### config.mk
export PLATFORM = ihp-sg13g2
export DESIGN_NAME = instr_fetch
export DESIGN_NICKNAME = d
export VERILOG_FILES = /design/src/rtl/cpu_pkg.sv /design/src/rtl/instr_buf.sv /design/src/rtl/instr_fetch.sv
export SDC_FILE = /design/constraint.sdc
export NUM_CORES = 1
export LEC_CHECK = 0
export ABC_AREA = 1
export ABC_CLOCK_PERIOD_IN_PS = 4800
export BUFFER_PORTS_ARGS = -buffer_cell sg13g2_buf_2
export CAP_MARGIN = 20
export CORE_MARGIN = 20
export CORE_UTILIZATION = 45
export CTS_BUF_LIST = sg13g2_buf_8
export CTS_CLUSTER_SIZE = 5
export DETAILED_ROUTE_END_ITERATION = 7
export GPL_ROUTABILITY_DRIVEN = 0
export PLACE_DENSITY_LB_ADDON = 0.15
export SYNTH_ARGS = -nofsm -noshare
export SYNTH_HDL_FRONTEND = slang
export SYNTH_SLANG_ARGS = --single-unit
### constraint.sdc
create_clock -name clk -period 4.8 [get_ports clk]
set_clock_uncertainty 0.1 [all_clocks]
set_input_delay 0 -clock clk [delete_from_list [all_inputs] [get_ports clk]]
set_output_delay 0 -clock clk [all_outputs]
set_load 0.01 [all_outputs]
### src/rtl/cpu_pkg.sv
`default_nettype none
// ============================================================================
// Module   : cpu_pkg
// Brief    : Shared fetch/decode types and constants.
// Revision : 1.0 - initial release
// ============================================================================
package cpu_pkg;

  localparam logic [15:0] c_nop_instr = 16'hB800;

  localparam logic [1:0] c_class_00 = 2'b00;
  localparam logic [1:0] c_class_01 = 2'b01;
  localparam logic [1:0] c_class_10 = 2'b10;
  localparam logic [1:0] c_class_11 = 2'b11;

  typedef enum logic [1:0] {
    IDLE = 2'd0,
    REQ  = 2'd1,
    WAIT = 2'd2,
    DROP = 2'd3
  } fetch_state_e;

  typedef struct packed {
    logic [15:0] instr;
    logic [15:0] pc;
  } fetch_entry_t;

endpackage
`default_nettype wire

### src/rtl/instr_buf.sv
`default_nettype none
// ============================================================================
// Module   : instr_buf
// Brief    : Synchronous FIFO of fetched {instr,pc} entries with flush.
// Revision : 1.0 - initial release
// ============================================================================
module instr_buf
  import cpu_pkg::*;
#(
  parameter int DEPTH = 2
) (
  input  logic                   clk,
  input  logic                   rst_n,
  input  logic                   i_push,
  input  logic                   i_pop,
  input  logic                   i_flush,
  input  fetch_entry_t           i_wr_data,
  output fetch_entry_t           o_rd_data,
  output logic [$clog2(DEPTH):0] o_count,
  output logic                   o_full,
  output logic                   o_empty
);

  localparam int c_aw = $clog2(DEPTH);

  fetch_entry_t     r_mem [DEPTH];
  logic [c_aw-1:0]  r_wr_ptr;
  logic [c_aw-1:0]  r_rd_ptr;
  logic [c_aw:0]    r_count;
  logic             w_do_push;
  logic             w_do_pop;

  assign o_full    = (r_count == (c_aw+1)'(DEPTH));
  assign o_empty   = (r_count == '0);
  assign w_do_pop  = i_pop & ~o_empty & ~i_flush;
  // A full buffer still accepts a write when the head leaves in the same cycle.
  assign w_do_push = i_push & (~o_full | w_do_pop) & ~i_flush;

  always_ff @(posedge clk or negedge rst_n) begin
    if (!rst_n) begin
      r_wr_ptr <= '0;
      r_rd_ptr <= '0;
      r_count  <= '0;
    end else if (i_flush) begin
      r_wr_ptr <= '0;
      r_rd_ptr <= '0;
      r_count  <= '0;
    end else begin
      if (w_do_push) r_wr_ptr <= r_wr_ptr + c_aw'(1);
      if (w_do_pop)  r_rd_ptr <= r_rd_ptr + c_aw'(1);
      r_count <= r_count + (c_aw+1)'(w_do_push) - (c_aw+1)'(w_do_pop);
    end
  end

  always_ff @(posedge clk) begin
    if (w_do_push) r_mem[r_wr_ptr] <= i_wr_data;
  end

  assign o_rd_data = r_mem[r_rd_ptr];
  assign o_count   = r_count;

endmodule
`default_nettype wire

### src/rtl/instr_fetch.sv
`default_nettype none
// ============================================================================
// Module   : instr_fetch
// Brief    : Fetch stage: PC, single-outstanding imem reads, instruction FIFO.
//            Optional perf counters enabled by macro IFETCH_PERF_CNT_EN.
// Revision : 1.0 - initial release
// ============================================================================
module instr_fetch
  import cpu_pkg::*;
#(
  parameter logic [15:0] RESET_PC  = 16'h0000,
  parameter int          BUF_DEPTH = 2,
  parameter logic [15:0] NOP_INSTR = c_nop_instr
) (
  input  logic        clk,
  input  logic        rst_n,
  output logic        imem_req,
  output logic [15:0] imem_addr,
  input  logic        imem_gnt,
  input  logic        imem_rvalid,
  input  logic [15:0] imem_rdata,
  input  logic        redirect_valid,
  input  logic [15:0] redirect_pc,
  output logic        instr_valid,
  input  logic        instr_ready,
  output logic [15:0] instr,
  output logic [15:0] instr_pc
`ifdef IFETCH_PERF_CNT_EN
  ,
  output logic [31:0] perf_fetched,
  output logic [31:0] perf_stall
`endif
);

  localparam int c_cw = $clog2(BUF_DEPTH) + 1;

  fetch_state_e    r_state;
  fetch_state_e    w_state_nxt;
  logic [15:0]     r_fetch_pc;
  logic [15:0]     w_fetch_pc_nxt;
  logic            w_push;
  logic            w_pop;
  logic            w_buf_full;
  logic            w_buf_empty;
  logic [c_cw-1:0] w_count;
  logic            w_credit_now;
  logic            w_credit_after_push;
  fetch_entry_t    w_head;
  fetch_entry_t    w_wr_entry;

  // A redirect cancels any pop in the same cycle.
  assign w_pop = ~w_buf_empty & instr_ready & ~redirect_valid;

  assign w_credit_now        = ~w_buf_full | w_pop;
  assign w_credit_after_push = (w_count + c_cw'(1'b1) - c_cw'(w_pop)) < c_cw'(BUF_DEPTH);

  // fetch_pc already advanced on grant, so the returning word belongs to fetch_pc-1.
  assign w_wr_entry.instr = imem_rdata;
  assign w_wr_entry.pc    = r_fetch_pc - 16'd1;

  always_comb begin
    w_state_nxt    = r_state;
    w_fetch_pc_nxt = r_fetch_pc;
    w_push         = 1'b0;
    case (r_state)
      IDLE: begin
        if (redirect_valid) begin
          w_fetch_pc_nxt = redirect_pc;
          w_state_nxt    = REQ;
        end else if (w_credit_now) begin
          w_state_nxt    = REQ;
        end
      end
      REQ: begin
        if (redirect_valid) begin
          w_fetch_pc_nxt = redirect_pc;
          w_state_nxt    = imem_gnt ? DROP : REQ;
        end else if (imem_gnt) begin
          w_fetch_pc_nxt = r_fetch_pc + 16'd1;
          w_state_nxt    = WAIT;
        end
      end
      WAIT: begin
        if (redirect_valid) begin
          w_fetch_pc_nxt = redirect_pc;
          w_state_nxt    = imem_rvalid ? REQ : DROP;
        end else if (imem_rvalid) begin
          w_push      = 1'b1;
          w_state_nxt = w_credit_after_push ? REQ : IDLE;
        end
      end
      DROP: begin
        if (redirect_valid) w_fetch_pc_nxt = redirect_pc;
        if (imem_rvalid)    w_state_nxt    = REQ;
      end
      default: w_state_nxt = IDLE;
    endcase
  end

  always_ff @(posedge clk or negedge rst_n) begin
    if (!rst_n) begin
      r_state    <= IDLE;
      r_fetch_pc <= RESET_PC;
    end else begin
      r_state    <= w_state_nxt;
      r_fetch_pc <= w_fetch_pc_nxt;
    end
  end

  instr_buf #(
    .DEPTH (BUF_DEPTH)
  ) u_buf (
    .clk       (clk),
    .rst_n     (rst_n),
    .i_push    (w_push),
    .i_pop     (w_pop),
    .i_flush   (redirect_valid),
    .i_wr_data (w_wr_entry),
    .o_rd_data (w_head),
    .o_count   (w_count),
    .o_full    (w_buf_full),
    .o_empty   (w_buf_empty)
  );

  assign imem_req    = (r_state == REQ);
  assign imem_addr   = r_fetch_pc;
  assign instr_valid = ~w_buf_empty;
  assign instr       = w_buf_empty ? NOP_INSTR : w_head.instr;
  assign instr_pc    = w_buf_empty ? 16'h0000  : w_head.pc;

`ifdef IFETCH_PERF_CNT_EN
  logic [31:0] r_perf_fetched;
  logic [31:0] r_perf_stall;

  always_ff @(posedge clk or negedge rst_n) begin
    if (!rst_n) begin
      r_perf_fetched <= '0;
      r_perf_stall   <= '0;
    end else begin
      if (w_pop && (r_perf_fetched != '1))
        r_perf_fetched <= r_perf_fetched + 32'd1;
      if (instr_valid && !instr_ready && (r_perf_stall != '1))
        r_perf_stall <= r_perf_stall + 32'd1;
    end
  end

  assign perf_fetched = r_perf_fetched;
  assign perf_stall   = r_perf_stall;
`endif

endmodule
`default_nettype wire

* Yosys cells after proc, flatten, opt, wreduce, memory -nomap -nowiden
Memory sizes are Yosys's and may differ from the RTL's. Cells that the tools add are included. Widths: inputs -> output; s select.
Cells by class: add/subtract/negate cells 8, $mul 0, div/mod/pow operators 0, magnitude comparators 1, eq/ne operators 9, shift-type cells 0, muxes and demuxes 27, bitwise logic cells 11, reductions and logical operators 7
Operator list (number):
- $mux 16 | 5
- $pmux 16 s2 | 1
- $mux 2 | 10
- $add 16x1->16 const B | 1
- $sub 16x1->16 const B | 1
- $mux 1 | 10
- $pmux 2 s4 | 1
- $and 1x1->1 | 6
- $eq 2x2->1 const B | 3
- $ne 3x3->1 const B | 2
- $logic_not 2->1 | 2
- $reduce_and 4->1 | 1
- $reduce_bool 2->1 | 2
- $sub 2x1->2 | 2
- $ne 3x1->1 const B | 1
- $not 1->1 | 3
- $reduce_or 3->1 | 1
- $add 1x1->1 const B | 2
- $add 2x1->2 | 1
- $add 2x1->2 const B | 1
- $eq 2x1->1 const B | 1
- $lt 2x2->1 const B | 1
- $ne 2x1->1 const B | 1
- $ne 2x2->1 const B | 1
- 2 further kinds | 3
Word-level totals: flip-flop bits (word level) 22, bits in latches 0, bits in writable memories 64, bits in read-only memories 0, input port bits 38, output and inout bits 50, logic and storage cells 69, memories 1
Memories:
- u_buf.r_mem | depth 2, bits a word 32, read ports 1, clocked after memory_dff 0, write ports 1, line instr_buf.sv:26 | fetch_entry_t r_mem [DEPTH];

* Depth between registers and ports, before layout
Gate-level depths: netlist of run 1.
depth in word-level cells 12, gate-level depth with buffers 14, depth with buffers taken out 14

* By module
From an unflattened synthesis of run 1, not the netlist that was laid out.
Unflattened totals: cell total of the unflattened synthesis 530, area total of the unflattened synthesis 8396.9 um^2
Modules (own cells, without submodules):
- instr_buf | instances 1, cells an instance 309, area an instance 5657.3 um^2, sequential area each 3331.2 um^2
- instr_fetch | instances 1, cells an instance 221, area an instance 2739.6 um^2, sequential area each 881.8 um^2

* Worst setup path before layout of run 1
OpenSTA, ideal clock, no wires.
kind reg2reg, start register r_fetch_pc[0] (netlist: imem_addr[0]), end register r_fetch_pc[15] (netlist: imem_addr[15]), library setup time 0.119 ns, arrival time 1.393 ns, required time 4.581 ns, slack 3.188 ns, stages on the path, launching flop included 12, buffers on the path 0, period minus slack after synthesis 1.612 ns, path through dfrbpq_1 > nand2_2 > nor3_2 > nand4_1 > nor3_2 > nand4_1 > nor3_2 > nand2_1 > nand2_1 > nand3_1 > nand2_1 > nand2_2
On the way: word-level cells in the longest chain between the ends 4
RTL lines:
- from (decl) | line instr_fetch.sv:39 | logic [15:0] r_fetch_pc;
- from (signal assigned) | line instr_fetch.sv:106 | r_fetch_pc <= w_fetch_pc_nxt;
- $add 16x1->16 | line instr_fetch.sv:79 | w_fetch_pc_nxt = r_fetch_pc + 16'd1;
- $mux 16 | line instr_fetch.sv:78 | end else if (imem_gnt) begin
- $mux 16 | line instr_fetch.sv:75 | if (redirect_valid) begin
- $pmux 16 s2 | line instr_fetch.sv:65 | case (r_state)
Every way passes these cells. The select of a mux whose other input is x is not followed. A chain may end at the register's enable or synchronous reset.

* Worst setup path in the final report of run 1
start register u_buf.r_count[1] (netlist: u_buf.o_count[1]), end memory u_buf.r_mem[1][17] (netlist bit)
On the way: word-level cells in the longest chain between the ends 11, elaborated cells on any way between the ends 13, classes of those cells eq/ne: 1; mux: 2; bitwise: 9; reduce/logical: 1
RTL lines:
- from (decl) | line instr_buf.sv:29 | logic [c_aw:0] r_count;
- from (signal assigned) | line instr_buf.sv:51 | r_count <= r_count + (c_aw+1)'(w_do_push) - (c_aw+1)'(w_do_pop);
- $logic_not 2->1 | line instr_buf.sv:34 | assign o_empty = (r_count == '0);
- $not 1->1 | line instr_buf.sv:35, instr_fetch.sv:52
- $and 1x1->1 (2 in series) | line instr_fetch.sv:52 | assign w_pop = ~w_buf_empty & instr_ready & ~redirect_valid;
- $and 1x1->1 (2 in series) | line instr_buf.sv:35 | assign w_do_pop = i_pop & ~o_empty & ~i_flush;
- $or 1x1->1 * | line instr_buf.sv:37 | assign w_do_push = i_push & (~o_full | w_do_pop) & ~i_flush;
- $and 1x1->1 * (2 in series) | line instr_buf.sv:37
- $mux 1 * | line instr_buf.sv:56 | if (w_do_push) r_mem[r_wr_ptr] <= i_wr_data;
- $mux 1 (not written as such) * | line instr_buf.sv:56
- to (decl) | line instr_buf.sv:26
Every way passes the cells marked *; elsewhere a longest branch is shown, timed or not.

==> results.txt, run 1 <==
----------------------------------------------------
[Status]
  Outcome ... finished, violations left
  Violations in the final reports ... max-fanout violations

[Power]
  Sw Pwr ... 0.540 mW
  Switching Fraction ... between 20% and 30%
  Overall Power ... between 2 and 2.5 mW
  Worst vdd rail ir drop ... between 1500 and 2000 µV
  Combinational share of power ... between 20% and 30%
  Static Leakage ... 481 nW
  PD cells ... around 230 nW/µm²
  Register share of total power ... roughly three fifths
  Clock power frac ... a little under a fifth
  P_int ... approximately 1.8 mW

[Floorplanning]
  Die X-Extent ... approximately 170 µm
  Starting density of the core ... between 40% and 50%
  Die area ... between 30,000 and 40,000 µm²
  Tap cells ... 0
  Chip height ... between 150 and 200 µm
  # IOs ... 88
  Area of the core region ... approximately 17,000 µm²
  Standard-cell row count ... 34

[Synth]
  Mux cell area share after synthesis ... around 5.2%
  Flop and latch count out of synthesis ... 86
  Sequential area share after synthesis ... between 50 and 60%
  Post-synthesis area per instance ... 15.8 µm²
  Area of the mapped netlist ... approximately 8000 µm²
  Number of unique standard cell types used by synthesis ... 25
  Post-synthesis cell count ... 505
  Number of warnings reported in the yosys synthesis log ... 1
  XOR/XNOR Fraction of Synth Area ... approximately 2.5%
  Main combinational cell family by area after synthesis ... compound AO/OA/AOI/OAI gates
  Post-synthesis compound-gate area fraction ... between 10% and 20%
  Simple-gate area share of the yosys netlist ... 15.8%

[STA]
  Remaining max-slew budget at the tightest pin ... just under 90%
  Period utilization ... ~44%
  Number of max-fanout violations in the final report ... 1
  Setup TNS Final ... 0 ps
  Slew Viols, Final ... 0
  Count of final setup violators ... 0
  Final Hold Viols ... 0
  F_max ... 471 MHz
  Final period demand of the worst path ... around 2100 ps
  RSZ-0062 raised after global routing ... false
  Slew at the pin closest to its max-slew limit ... a little over 300 ps

[Route]
  Via count ... about 3,900
  DR WL/cell ... roughly 22 µm
  Final antenna-violating net count ... 0
  Remaining routing DRC violations ... 0
  First-iteration detailed-routing DRC count ... ~120
  Vias/cell ... roughly 5.3
  DRT Wirelength ... about 16,000 µm
  Number of iterations in the first detailed-routing pass ... 4

[Critical path]
  Data arrival time of the worst path ... 2120 ps
  Capturing element type of the critical path ... flip-flop
  Path type of the worst setup path ... reg2reg
  Startpoint type of the worst setup path ... flip-flop
  Required time at the worst-slack endpoint ... approximately 4800 ps
  Largest fanout on the critical path ... 8

[Clock network]
  CTS sink cnt ... 86
  TritonCTS clock tree ... done
  CTS max path bufs ... 2
  Cts bufs inserted ... 17
  Worst-Skew Late Latency ... ~230 ps
  Root buffer selected by CTS ... sg13g2_buf_8
  Clock-pin transition on the worst setup and hold timing paths ... about 30 ps
  Level count of the clock H-tree ... 4
  Count of instances resized after the clock tree is built ... 0

[Final layout]
  Fin nets ... between 700 and 800
  Area added between synthesis and finish ... 30.0%
  ANT cells ... 0
  Filler cells ... 910
  Final design area excluding fillers ... 10,400 µm²
  Fraction of layout cells with a size suffix above 1 ... approximately 16%
  Area taken by multi-input logic gates ... ~3200 µm²
  Combined flip-flop and latch cell area ... roughly 4200 µm²

[GRT]
  Number of antenna violations at the first check in global routing ... 0
  Global-route wire length before repair ... between 20,000 and 30,000 µm
  Via count of the first global-routing pass ... just over 4,000
  Overflow left after global routing ... 0
  Aggregate global-route resource usage ... 7.30%
  Maximum number of pins on one net before global-route repair ... 17

[Placement]
  Standard cell area after detailed placement ... approximately 9300 µm²
  Count of input and output buffers ... 87
  Half-perimeter wire length after detailed placement ... approximately 13,000 µm

[Run]
  Max_cap viols ... 0

[Min path]
  HP Class ... in2reg

----------------------------------------------------
-- power groups by stage --
stage | Sequential (mW) | Combinational (mW) | Clock (mW)
floorplan | 1.42 | 0.314 | 0
global placement | 1.44 | 0.448 | 0
detailed placement | 1.45 | 0.456 | 0
CTS | 1.44 | 0.482 | 0.460
global route | 1.46 | 0.541 | 0.485
finish | 1.44 | 0.477 | 0.451
-- placed cells by master (no fill, tap or decap), drive strengths merged --
master       count
a21oi           42
nand3b           1
tiehi           64
nand3           16
buf            141
dfrbpq          86
o21ai           65
a21o             4
nor3            12
dlygate4sd3     38
nand2b           5
a221oi          19
nand4            3
mux2            23
xnor2           14
nor2            51
nor2b            1
nand2           63
inv             80
and2             2
-- cell type report --
type	instances	area share, %
repair buffers	162	16.2
clock inverters	10	0.524
flip-flops and latches	86	40.6
tie cells	64	4.47
clock buffers	17	3.86
inverters	70	3.74
multi-input cells	321	30.7
-- cell families (layout without fill, tap and decap cells) --
group | after synthesis | in the layout
simple gates | 154 | 154
compound gates | 130 | 130
buf+inv | 97 | 259
flops | 86 | 86
mux | 23 | 23
xor+xnor | 14 | 14
other cells | 1 | 64
-- timing repair --
| item | 4_1_cts | 5_1_grt |
|---|---|---|
| setup endpoints to repair | 0 | 0 |
| hold buffers | 38 | 0 |
| setup buffers | 0 | 0 |
| endpoints found under the hold margin | 59 | 0 |
-- synthesized netlist by cell type (all sizes together) --
cell / n / share of area, %
nor2b: 1 / 0.11
xnor2: 14 / 2.5
nand3: 16 / 1.8
tiehi: 1 / 0.091
dfrbpq: 86 / 53
nor3: 12 / 1.7
mux2: 23 / 5.2
nand3b: 1 / 0.16
o21ai: 65 / 7.4
a21o: 4 / 0.64
nand2: 63 / 6.0
nor2: 51 / 4.9
inv: 70 / 4.9
buf: 27 / 2.5
a21oi: 42 / 4.8
a221oi: 19 / 3.5
nand2b: 5 / 0.57
nand4: 3 / 0.41
and2: 2 / 0.23
-- worst paths after layout --
path                                       to  slack (ps)         startpoint  depth (start not counted)
max reg2reg                u_buf.r_mem[1][17]        2680   u_buf.o_count[1]                         11
max                        u_buf.r_mem[1][17]        2680   u_buf.o_count[1]                         11
min reg2reg                 u_buf.r_mem[1][3]         200  u_buf.r_mem[1][3]                          2
max in group asynchronous        imem_addr[6]        4000              rst_n                          3
min in group asynchronous       imem_addr[15]         290              rst_n                          2
min                          u_buf.o_count[0]         100        instr_ready                          6
-- sequential cells by signal, summed over array words and instances, names as in the netlist --
register        count
r_state             2
imem_addr          16
u_buf.r_rd_ptr      1
u_buf.o_count       2
u_buf.r_mem        64
u_buf.r_wr_ptr      1
-- per-stage QoR --
step | hold slack [ps] | cells | utilization [%] | setup slack [ps]
floorplan | -26.2 | 568 | - | 3190
global placement | 64.9 | 665 | 54.5 | 2840
detailed placement | 64.3 | 665 | 54.5 | 2730
CTS | 82.2 | 730 | 60.8 | 2710
global route | 126 | 730 | 60.8 | 2480
finish | 101 | 730 | 60.8 | 2680
-- layer usage --
metal	vias up	routed length [µm]	GRT usage, %
Metal1	2117	-	-
Metal2	1727	8420	17.7
Metal3	38	7190	11.9
Metal4	0	279	0.329
Metal5	-	0	0
-- worst max-delay path: stages (launching register included) --
cell and delay, ps:
sg13g2_dfrbpq_1 220, sg13g2_nor2_1 80, sg13g2_nor3_1 260, sg13g2_nand3b_1 170, sg13g2_nand2_1 120, sg13g2_nor2_1 140
sg13g2_buf_1 200, sg13g2_buf_1 210, sg13g2_buf_1 190, sg13g2_buf_1 180, sg13g2_nand2_1 80, sg13g2_o21ai_1 50
No activity file was read; power rests on OpenSTA's default activity.
==> inputs of run 2 (changes only) <==
- ABC_CLOCK_PERIOD_IN_PS: 4800 -> 1900
- clock period: 4.8 -> 1.9 ns (I/O delays scaled with it)
==> run 2 against run 1 <==
Effect of this change:
- the run still ends with max-fanout violations unresolved
- first-iteration DRC count grew 29%
- register-to-register slack lost 2500 ps
- fmax grew 21%
- largest cell class unchanged
- via count grew 1.4%
- critical path depth grew 2
- critical path type unchanged
- cell area grew 0.84%
- core utilization grew 0.51 points
- sequential share of layout area shrank 0.34 points
- critical endpoint is now u_buf.r_mem[0][13]
- final cell count grew 1.5%
- sequential cell count is the same
- clock power grew to 2.5 times the previous value
==> results.txt, run 2 (same netlist as run 1, synthesis figures left out) <==
----------------------------------------------------
[Status]
  Outcome ... finished, violations left
  Violations in the final reports ... max-fanout violations

[Clock network]
  CTS max path bufs ... 2
  TritonCTS clock tree ... done
  Count of instances resized after the clock tree is built ... 0
  Worst-Skew Late Latency ... approximately 230 ps
  Level count of the clock H-tree ... 4
  Root buffer selected by CTS ... sg13g2_buf_8
  CTS sink cnt ... 86
  Cts bufs inserted ... 17
  Clock-pin transition on the worst setup and hold timing paths ... ~30 ps

[Power]
  Worst vdd rail ir drop ... around 9600 µV
  PD cells ... approximately 570 nW/µm²
  Static Leakage ... ~480 nW

[Floorplanning]
  Chip height ... roughly 170 µm
  Tap cells ... 0
  Die area ... approximately 30,000 µm²
  Standard-cell row count ... 34
  Die X-Extent ... roughly 170 µm
  Area of the core region ... 17,100 µm²
  # IOs ... 88
  Starting density of the core ... between 40% and 50%

[Route]
  Final antenna-violating net count ... 0
  DR WL/cell ... 22.2 µm
  Detail Route Metal4 WL ... ~200 µm
  First-iteration detailed-routing DRC count ... 150
  Metal2 WL ... between 9000 and 10,000 µm
  Vias/cell ... around 5.3
  Remaining routing DRC violations ... 0
  DRT Wirelength ... roughly 16,000 µm
  Metal3 wirelength from detailed routing ... 7040 µm
  Number of iterations in the first detailed-routing pass ... 4
  Via count ... 3,936

[STA]
  Setup TNS Final ... 0 ps
  Final Hold Viols ... 0
  Number of max-fanout violations in the final report ... 1
  Remaining max-slew budget at the tightest pin ... roughly 89%
  Slew at the pin closest to its max-slew limit ... about 270 ps
  RSZ-0062 raised after global routing ... false
  Slew Viols, Final ... 0
  Count of final setup violators ... 0
  Final period demand of the worst path ... approximately 1700 ps
  F_max ... roughly 570 MHz
  Slack of the critical path ... about 150 ps
  Period utilization ... 92.0%

[Placement]
  Half-perimeter wire length after detailed placement ... between 10,000 and 15,000 µm
  Count of input and output buffers ... 87
  Worst-case setup slack after placement ... 202 ps
  Standard cell area after detailed placement ... ~9400 µm²

[Run]
  Max_cap viols ... 0

[Critical path]
  Startpoint type of the worst setup path ... flip-flop
  Beginning of the critical path ... imem_addr[0]
  Largest fanout on the critical path ... 6
  Data arrival time of the worst path ... around 1800 ps
  Required time at the worst-slack endpoint ... around 1900 ps
  Startpoint of the worst register-to-register path ... imem_addr[0]
  Path type of the worst setup path ... reg2reg
  Capturing element type of the critical path ... flip-flop

[Final layout]
  Fin nets ... between 700 and 800
  Most frequent cells in the layout ... sg13g2_buf_2, sg13g2_dfrbpq_1, sg13g2_inv_1
  Area added between synthesis and finish ... 31.0%
  ANT cells ... 0
  Largest register FFs ... 64
  Register with the highest flop count ... u_buf.r_mem
  Final design area excluding fillers ... between 10,000 and 15,000 µm²
  Most frequent standard cell in the layout excluding fill and tap cells ... sg13g2_buf_2
  Fraction of layout cells with a size suffix above 1 ... about 17%

[GRT]
  Aggregate global-route resource usage ... roughly 7.5%
  Number of antenna violations at the first check in global routing ... 0
  Via count of the first global-routing pass ... a little over 4,000
  Global-route wire length before repair ... 26,200 µm
  Maximum number of pins on one net before global-route repair ... 17
  Overflow left after global routing ... 0

[Min path]
  Start point of the worst hold path ... u_buf.r_mem[1][15]
  HP Class ... reg2reg

----------------------------------------------------
-- run 2: per-stage QoR --
stage               power (mW)  hold slack (ps)  cells  utilization [%]
floorplan                 4.39            -26.2    568                -
global placement          4.78             61.9    675             54.9
detailed placement        4.83             62.1    675             54.9
CTS                       6.04              198    740             61.2
global route              6.31              213    741             61.3
finish                    6.00              200    741             61.3
-- run 2: cell type report --
class | instances | area (µm²)
tie cells | 64 | 464
fillers | 913 | 6620
flip-flops and latches | 86 | 4210
multi-input cells | 321 | 3180
clock inverters | 10 | 54.4
repair buffers | 173 | 1770
inverters | 70 | 388
clock buffers | 17 | 401
-- run 2: critical path, cell delays in order (launching register included) --
cell and delay (ps):
sg13g2_dfrbpq_1 230, sg13g2_nor2_2 110, sg13g2_nand2_2 80, sg13g2_nor2_2 80, sg13g2_nand2_2 70, sg13g2_nor2_2 80, sg13g2_nand2_2 70, sg13g2_nor2_2 90
sg13g2_nand3_1 130, sg13g2_nor3_2 170, sg13g2_buf_2 130, sg13g2_a21oi_1 60, sg13g2_nand2b_1 110, sg13g2_mux2_1 120
-- run 2: report_power, final --
| group | internal [mW] | total (mW) | switching [mW] |
|---|---|---|---|
| combinational | 0.564 | 1.22 | 0.654 |
| sequential | 3.38 | 3.64 | 0.256 |
| clock | 0.667 | 1.14 | 0.474 |
| total | 4.62 | 6.00 | 1.38 |
-- run 2: routing by layer --
layer	vias up	share of wire, %	track usage [%]
Metal1	2148	-	-
Metal2	1734	56	19.2
Metal3	52	43	11.8
Metal4	2	1.2	0
Metal5	-	0.036	0
-- run 2: final timing paths --
kind | end | slack, ps | cells past startpoint
min | u_buf.r_mem[1][15] | 200 | 2
min reg2reg | u_buf.r_mem[1][15] | 200 | 2
max in group asynchronous | imem_addr[4] | 1100 | 3
min in group asynchronous | imem_addr[14] | 290 | 2
max reg2reg | u_buf.r_mem[0][13] | 150 | 13
max | u_buf.r_mem[0][13] | 150 | 13
-- run 2: repair_timing --
item	CTS	global route
endpoints found under the setup margin	0	2
endpoints found under the hold margin	59	0
setup buffers	0	1
hold buffers	38	0
==> inputs of run 3 (changes only) <==
- ABC_CLOCK_PERIOD_IN_PS: 1900 -> 1500
- CTS_CLUSTER_DIAMETER: unset -> 80
- clock period: 1.9 -> 1.5 ns (I/O delays scaled with it)
==> run 3 against run 2 <==
Effect of this change:
- the flow still finishes with violations (max-fanout violations)
- sequential power rose by 26%
- final cell count grew 5.7%
- critical path depth shrank 2
- first-iteration DRC count rose by 22%
- core utilization is 2.3 points higher
- die area is the same
- total power rose by 29%
- wire length rose by 0.96%
- cell area increased by 3.7%
- critical path type unchanged
- largest cell class unchanged
==> results.txt, run 3 (same netlist as run 1, synthesis figures left out) <==
----------------------------------------------------
[Status]
  Outcome ... finished, violations left
  Violations in the final reports ... max-fanout violations

[Final layout]
  Final design area excluding fillers ... between 10,000 and 15,000 µm²
  Area added between synthesis and finish ... 35.9%
  Most frequent cells in the layout ... sg13g2_buf_2, sg13g2_inv_1, sg13g2_dfrbpq_1
  Filler cells ... 921
  Most frequent standard cell in the layout excluding fill and tap cells ... sg13g2_buf_2
  Fraction of layout cells with a size suffix above 1 ... approximately 18%
  Register with the highest flop count ... u_buf.r_mem
  Fin nets ... 808
  Largest register FFs ... 64
  ANT cells ... 0

[Run]
  Max_cap viols ... 0

[GRT]
  Maximum number of pins on one net before global-route repair ... 17
  Number of antenna violations at the first check in global routing ... 0
  Via count of the first global-routing pass ... ~4,200
  Aggregate global-route resource usage ... 7.46%
  Global-route wire length before repair ... approximately 27,000 µm
  Overflow left after global routing ... 0

[Route]
  Final antenna-violating net count ... 0
  DRT Wirelength ... about 17,000 µm
  Metal3 wirelength from detailed routing ... about 7300 µm
  Vias/cell ... approximately 5.2
  Via count ... 4,080
  First-iteration detailed-routing DRC count ... 183
  Metal2 WL ... 8970 µm
  Detail Route Metal4 WL ... between 300 and 400 µm
  DR WL/cell ... 21.2 µm
  Remaining routing DRC violations ... 0
  Number of iterations in the first detailed-routing pass ... 4

[Critical path]
  Required time at the worst-slack endpoint ... roughly 1500 ps
  Path type of the worst setup path ... reg2reg
  Capturing element type of the critical path ... flip-flop
  Worst R2R Path Depth ... 11
  CP Cell Sequence ... nand2_2, nor3_2, nand4_1, nor3_2, nand4_1, buf_2, inv_1, a21oi_1, o21ai_1, nand2b_1, o21ai_1
  Startpoint of the worst register-to-register path ... imem_addr[0]
  Largest fanout on the critical path ... 4
  Startpoint type of the worst setup path ... flip-flop
  Worst r2r dst ... imem_addr[13]
  Critical path's largest stage delay ... approximately 210 ps
  Critical Path Slowest Stage Cell ... sg13g2_dfrbpq_2
  Data arrival time of the worst path ... approximately 1500 ps
  Reg2reg setup slack ... 2 ps

[Placement]
  Count of input and output buffers ... 87
  Standard cell area after detailed placement ... between 9000 and 10,000 µm²
  Half-perimeter wire length after detailed placement ... between 10,000 and 15,000 µm

[Min path]
  Start point of the worst hold path ... redirect_valid
  Worst Hold Depth ... 5
  HP Class ... in2reg
  Worst-case hold path end point ... r_state[0]

[Clock network]
  Root buffer selected by CTS ... sg13g2_buf_8
  Worst-Skew Late Latency ... ~220 ps
  Cts bufs inserted ... 17
  Level count of the clock H-tree ... 4
  Clock-pin transition on the worst setup and hold timing paths ... ~30 ps
  TritonCTS clock tree ... done
  CTS sink cnt ... 86
  CTS max path bufs ... 2

[STA]
  Remaining max-slew budget at the tightest pin ... 89.2%
  F_max ... 668 MHz
  Final period demand of the worst path ... 1500 ps
  Slew at the pin closest to its max-slew limit ... between 200 and 300 ps
  Period utilization ... between 90% and 100%
  Number of max-fanout violations in the final report ... 1
  RSZ-0062 raised after global routing ... true
  Slew Viols, Final ... 0
  Count of final setup violators ... 0
  Final Hold Viols ... 0
  Setup TNS Final ... 0 ps

[Floorplanning]
  Area of the core region ... about 17,000 µm²
  # IOs ... 88
  Chip height ... 173 µm
  Die area ... between 30,000 and 40,000 µm²
  Starting density of the core ... ~47%
  Standard-cell row count ... 34
  Tap cells ... 0
  Die X-Extent ... ~170 µm

[Power]
  PD cells ... just over 700 nW/µm²
  Static Leakage ... ~450 nW
  Worst vdd rail ir drop ... 20,200 µV

----------------------------------------------------
-- run 3: cell count changes in the layout (fill, tap and decap cells not counted), sizes merged --
cell / change
inv: +5
buf: +37
-- run 3: repair_timing --
action,4_1_cts,5_1_grt
endpoints found under the hold margin,55,0
setup buffers,3,9
resized for setup,1,12
setup endpoints to repair,2,49
pin swaps,2,9
hold buffers,38,0
-- run 3: per-layer routing --
| metal | global-route usage, % | share of wire [%] |
|---|---|---|
| Metal4 | 0.344 | 2.3 |
| Metal5 | 0 | 0 |
| Metal3 | 12.0 | 44 |
| Metal2 | 18.2 | 54 |
-- run 3: cell type report --
| type | count | area [µm²] | area share, % |
|---|---|---|---|
| clock buffers | 17 | 401 | 3.69 |
| clock inverters | 15 | 81.6 | 0.752 |
| multi-input cells | 321 | 3200 | 29.5 |
| inverters | 70 | 394 | 3.63 |
| flip-flops and latches | 86 | 4220 | 38.9 |
| tie cells | 64 | 464 | 4.28 |
| repair buffers | 210 | 2100 | 19.3 |
-- run 3: worst max path at each step --
stage | start | endpoint | slack, ps | cells after the start
after floorplan | imem_addr[0] | imem_addr[15] | -70 | 11
after detailed placement | imem_addr[1] | u_buf.r_mem[1][15] | -10 | 14
final | imem_addr[0] | imem_addr[13] | 2 | 11
after global placement | imem_addr[1] | u_buf.r_mem[1][15] | 20 | 14
after CTS | imem_addr[1] | u_buf.r_mem[1][15] | 2 | 14
after global routing | imem_addr[0] | u_buf.r_mem[0][14] | -150 | 12
-- run 3: through the flow --
step           hold WS (ps)  total power, mW  instances  util [%]  worst slack [ps]
2_1_floorplan         -26.2             5.57        568         -             -68.8
3_3_place_gp           66.0             6.12        701      56.3              24.9
3_5_place_dp           78.3             6.18        701      56.3             -10.8
4_1_cts                39.4             7.75        774      62.9              1.50
5_1_grt                71.0             8.15        783      63.5              -147
6_report               58.7             7.75        783      63.5              2.25
-- run 3: report_power, final --
| part | switching [mW] | total (mW) | internal, mW |
|---|---|---|---|
| logic | 0.893 | 1.68 | 0.788 |
| registers | 0.296 | 4.59 | 4.29 |
| clock network | 0.617 | 1.47 | 0.855 |
-- run 3: critical path, delay by kind of cell, from the launching register on --
family / cells / cell delay [ps]
compound gates: 3 / 210
buf+inv: 2 / 170
flops: 1 / 210
simple gates: 6 / 690
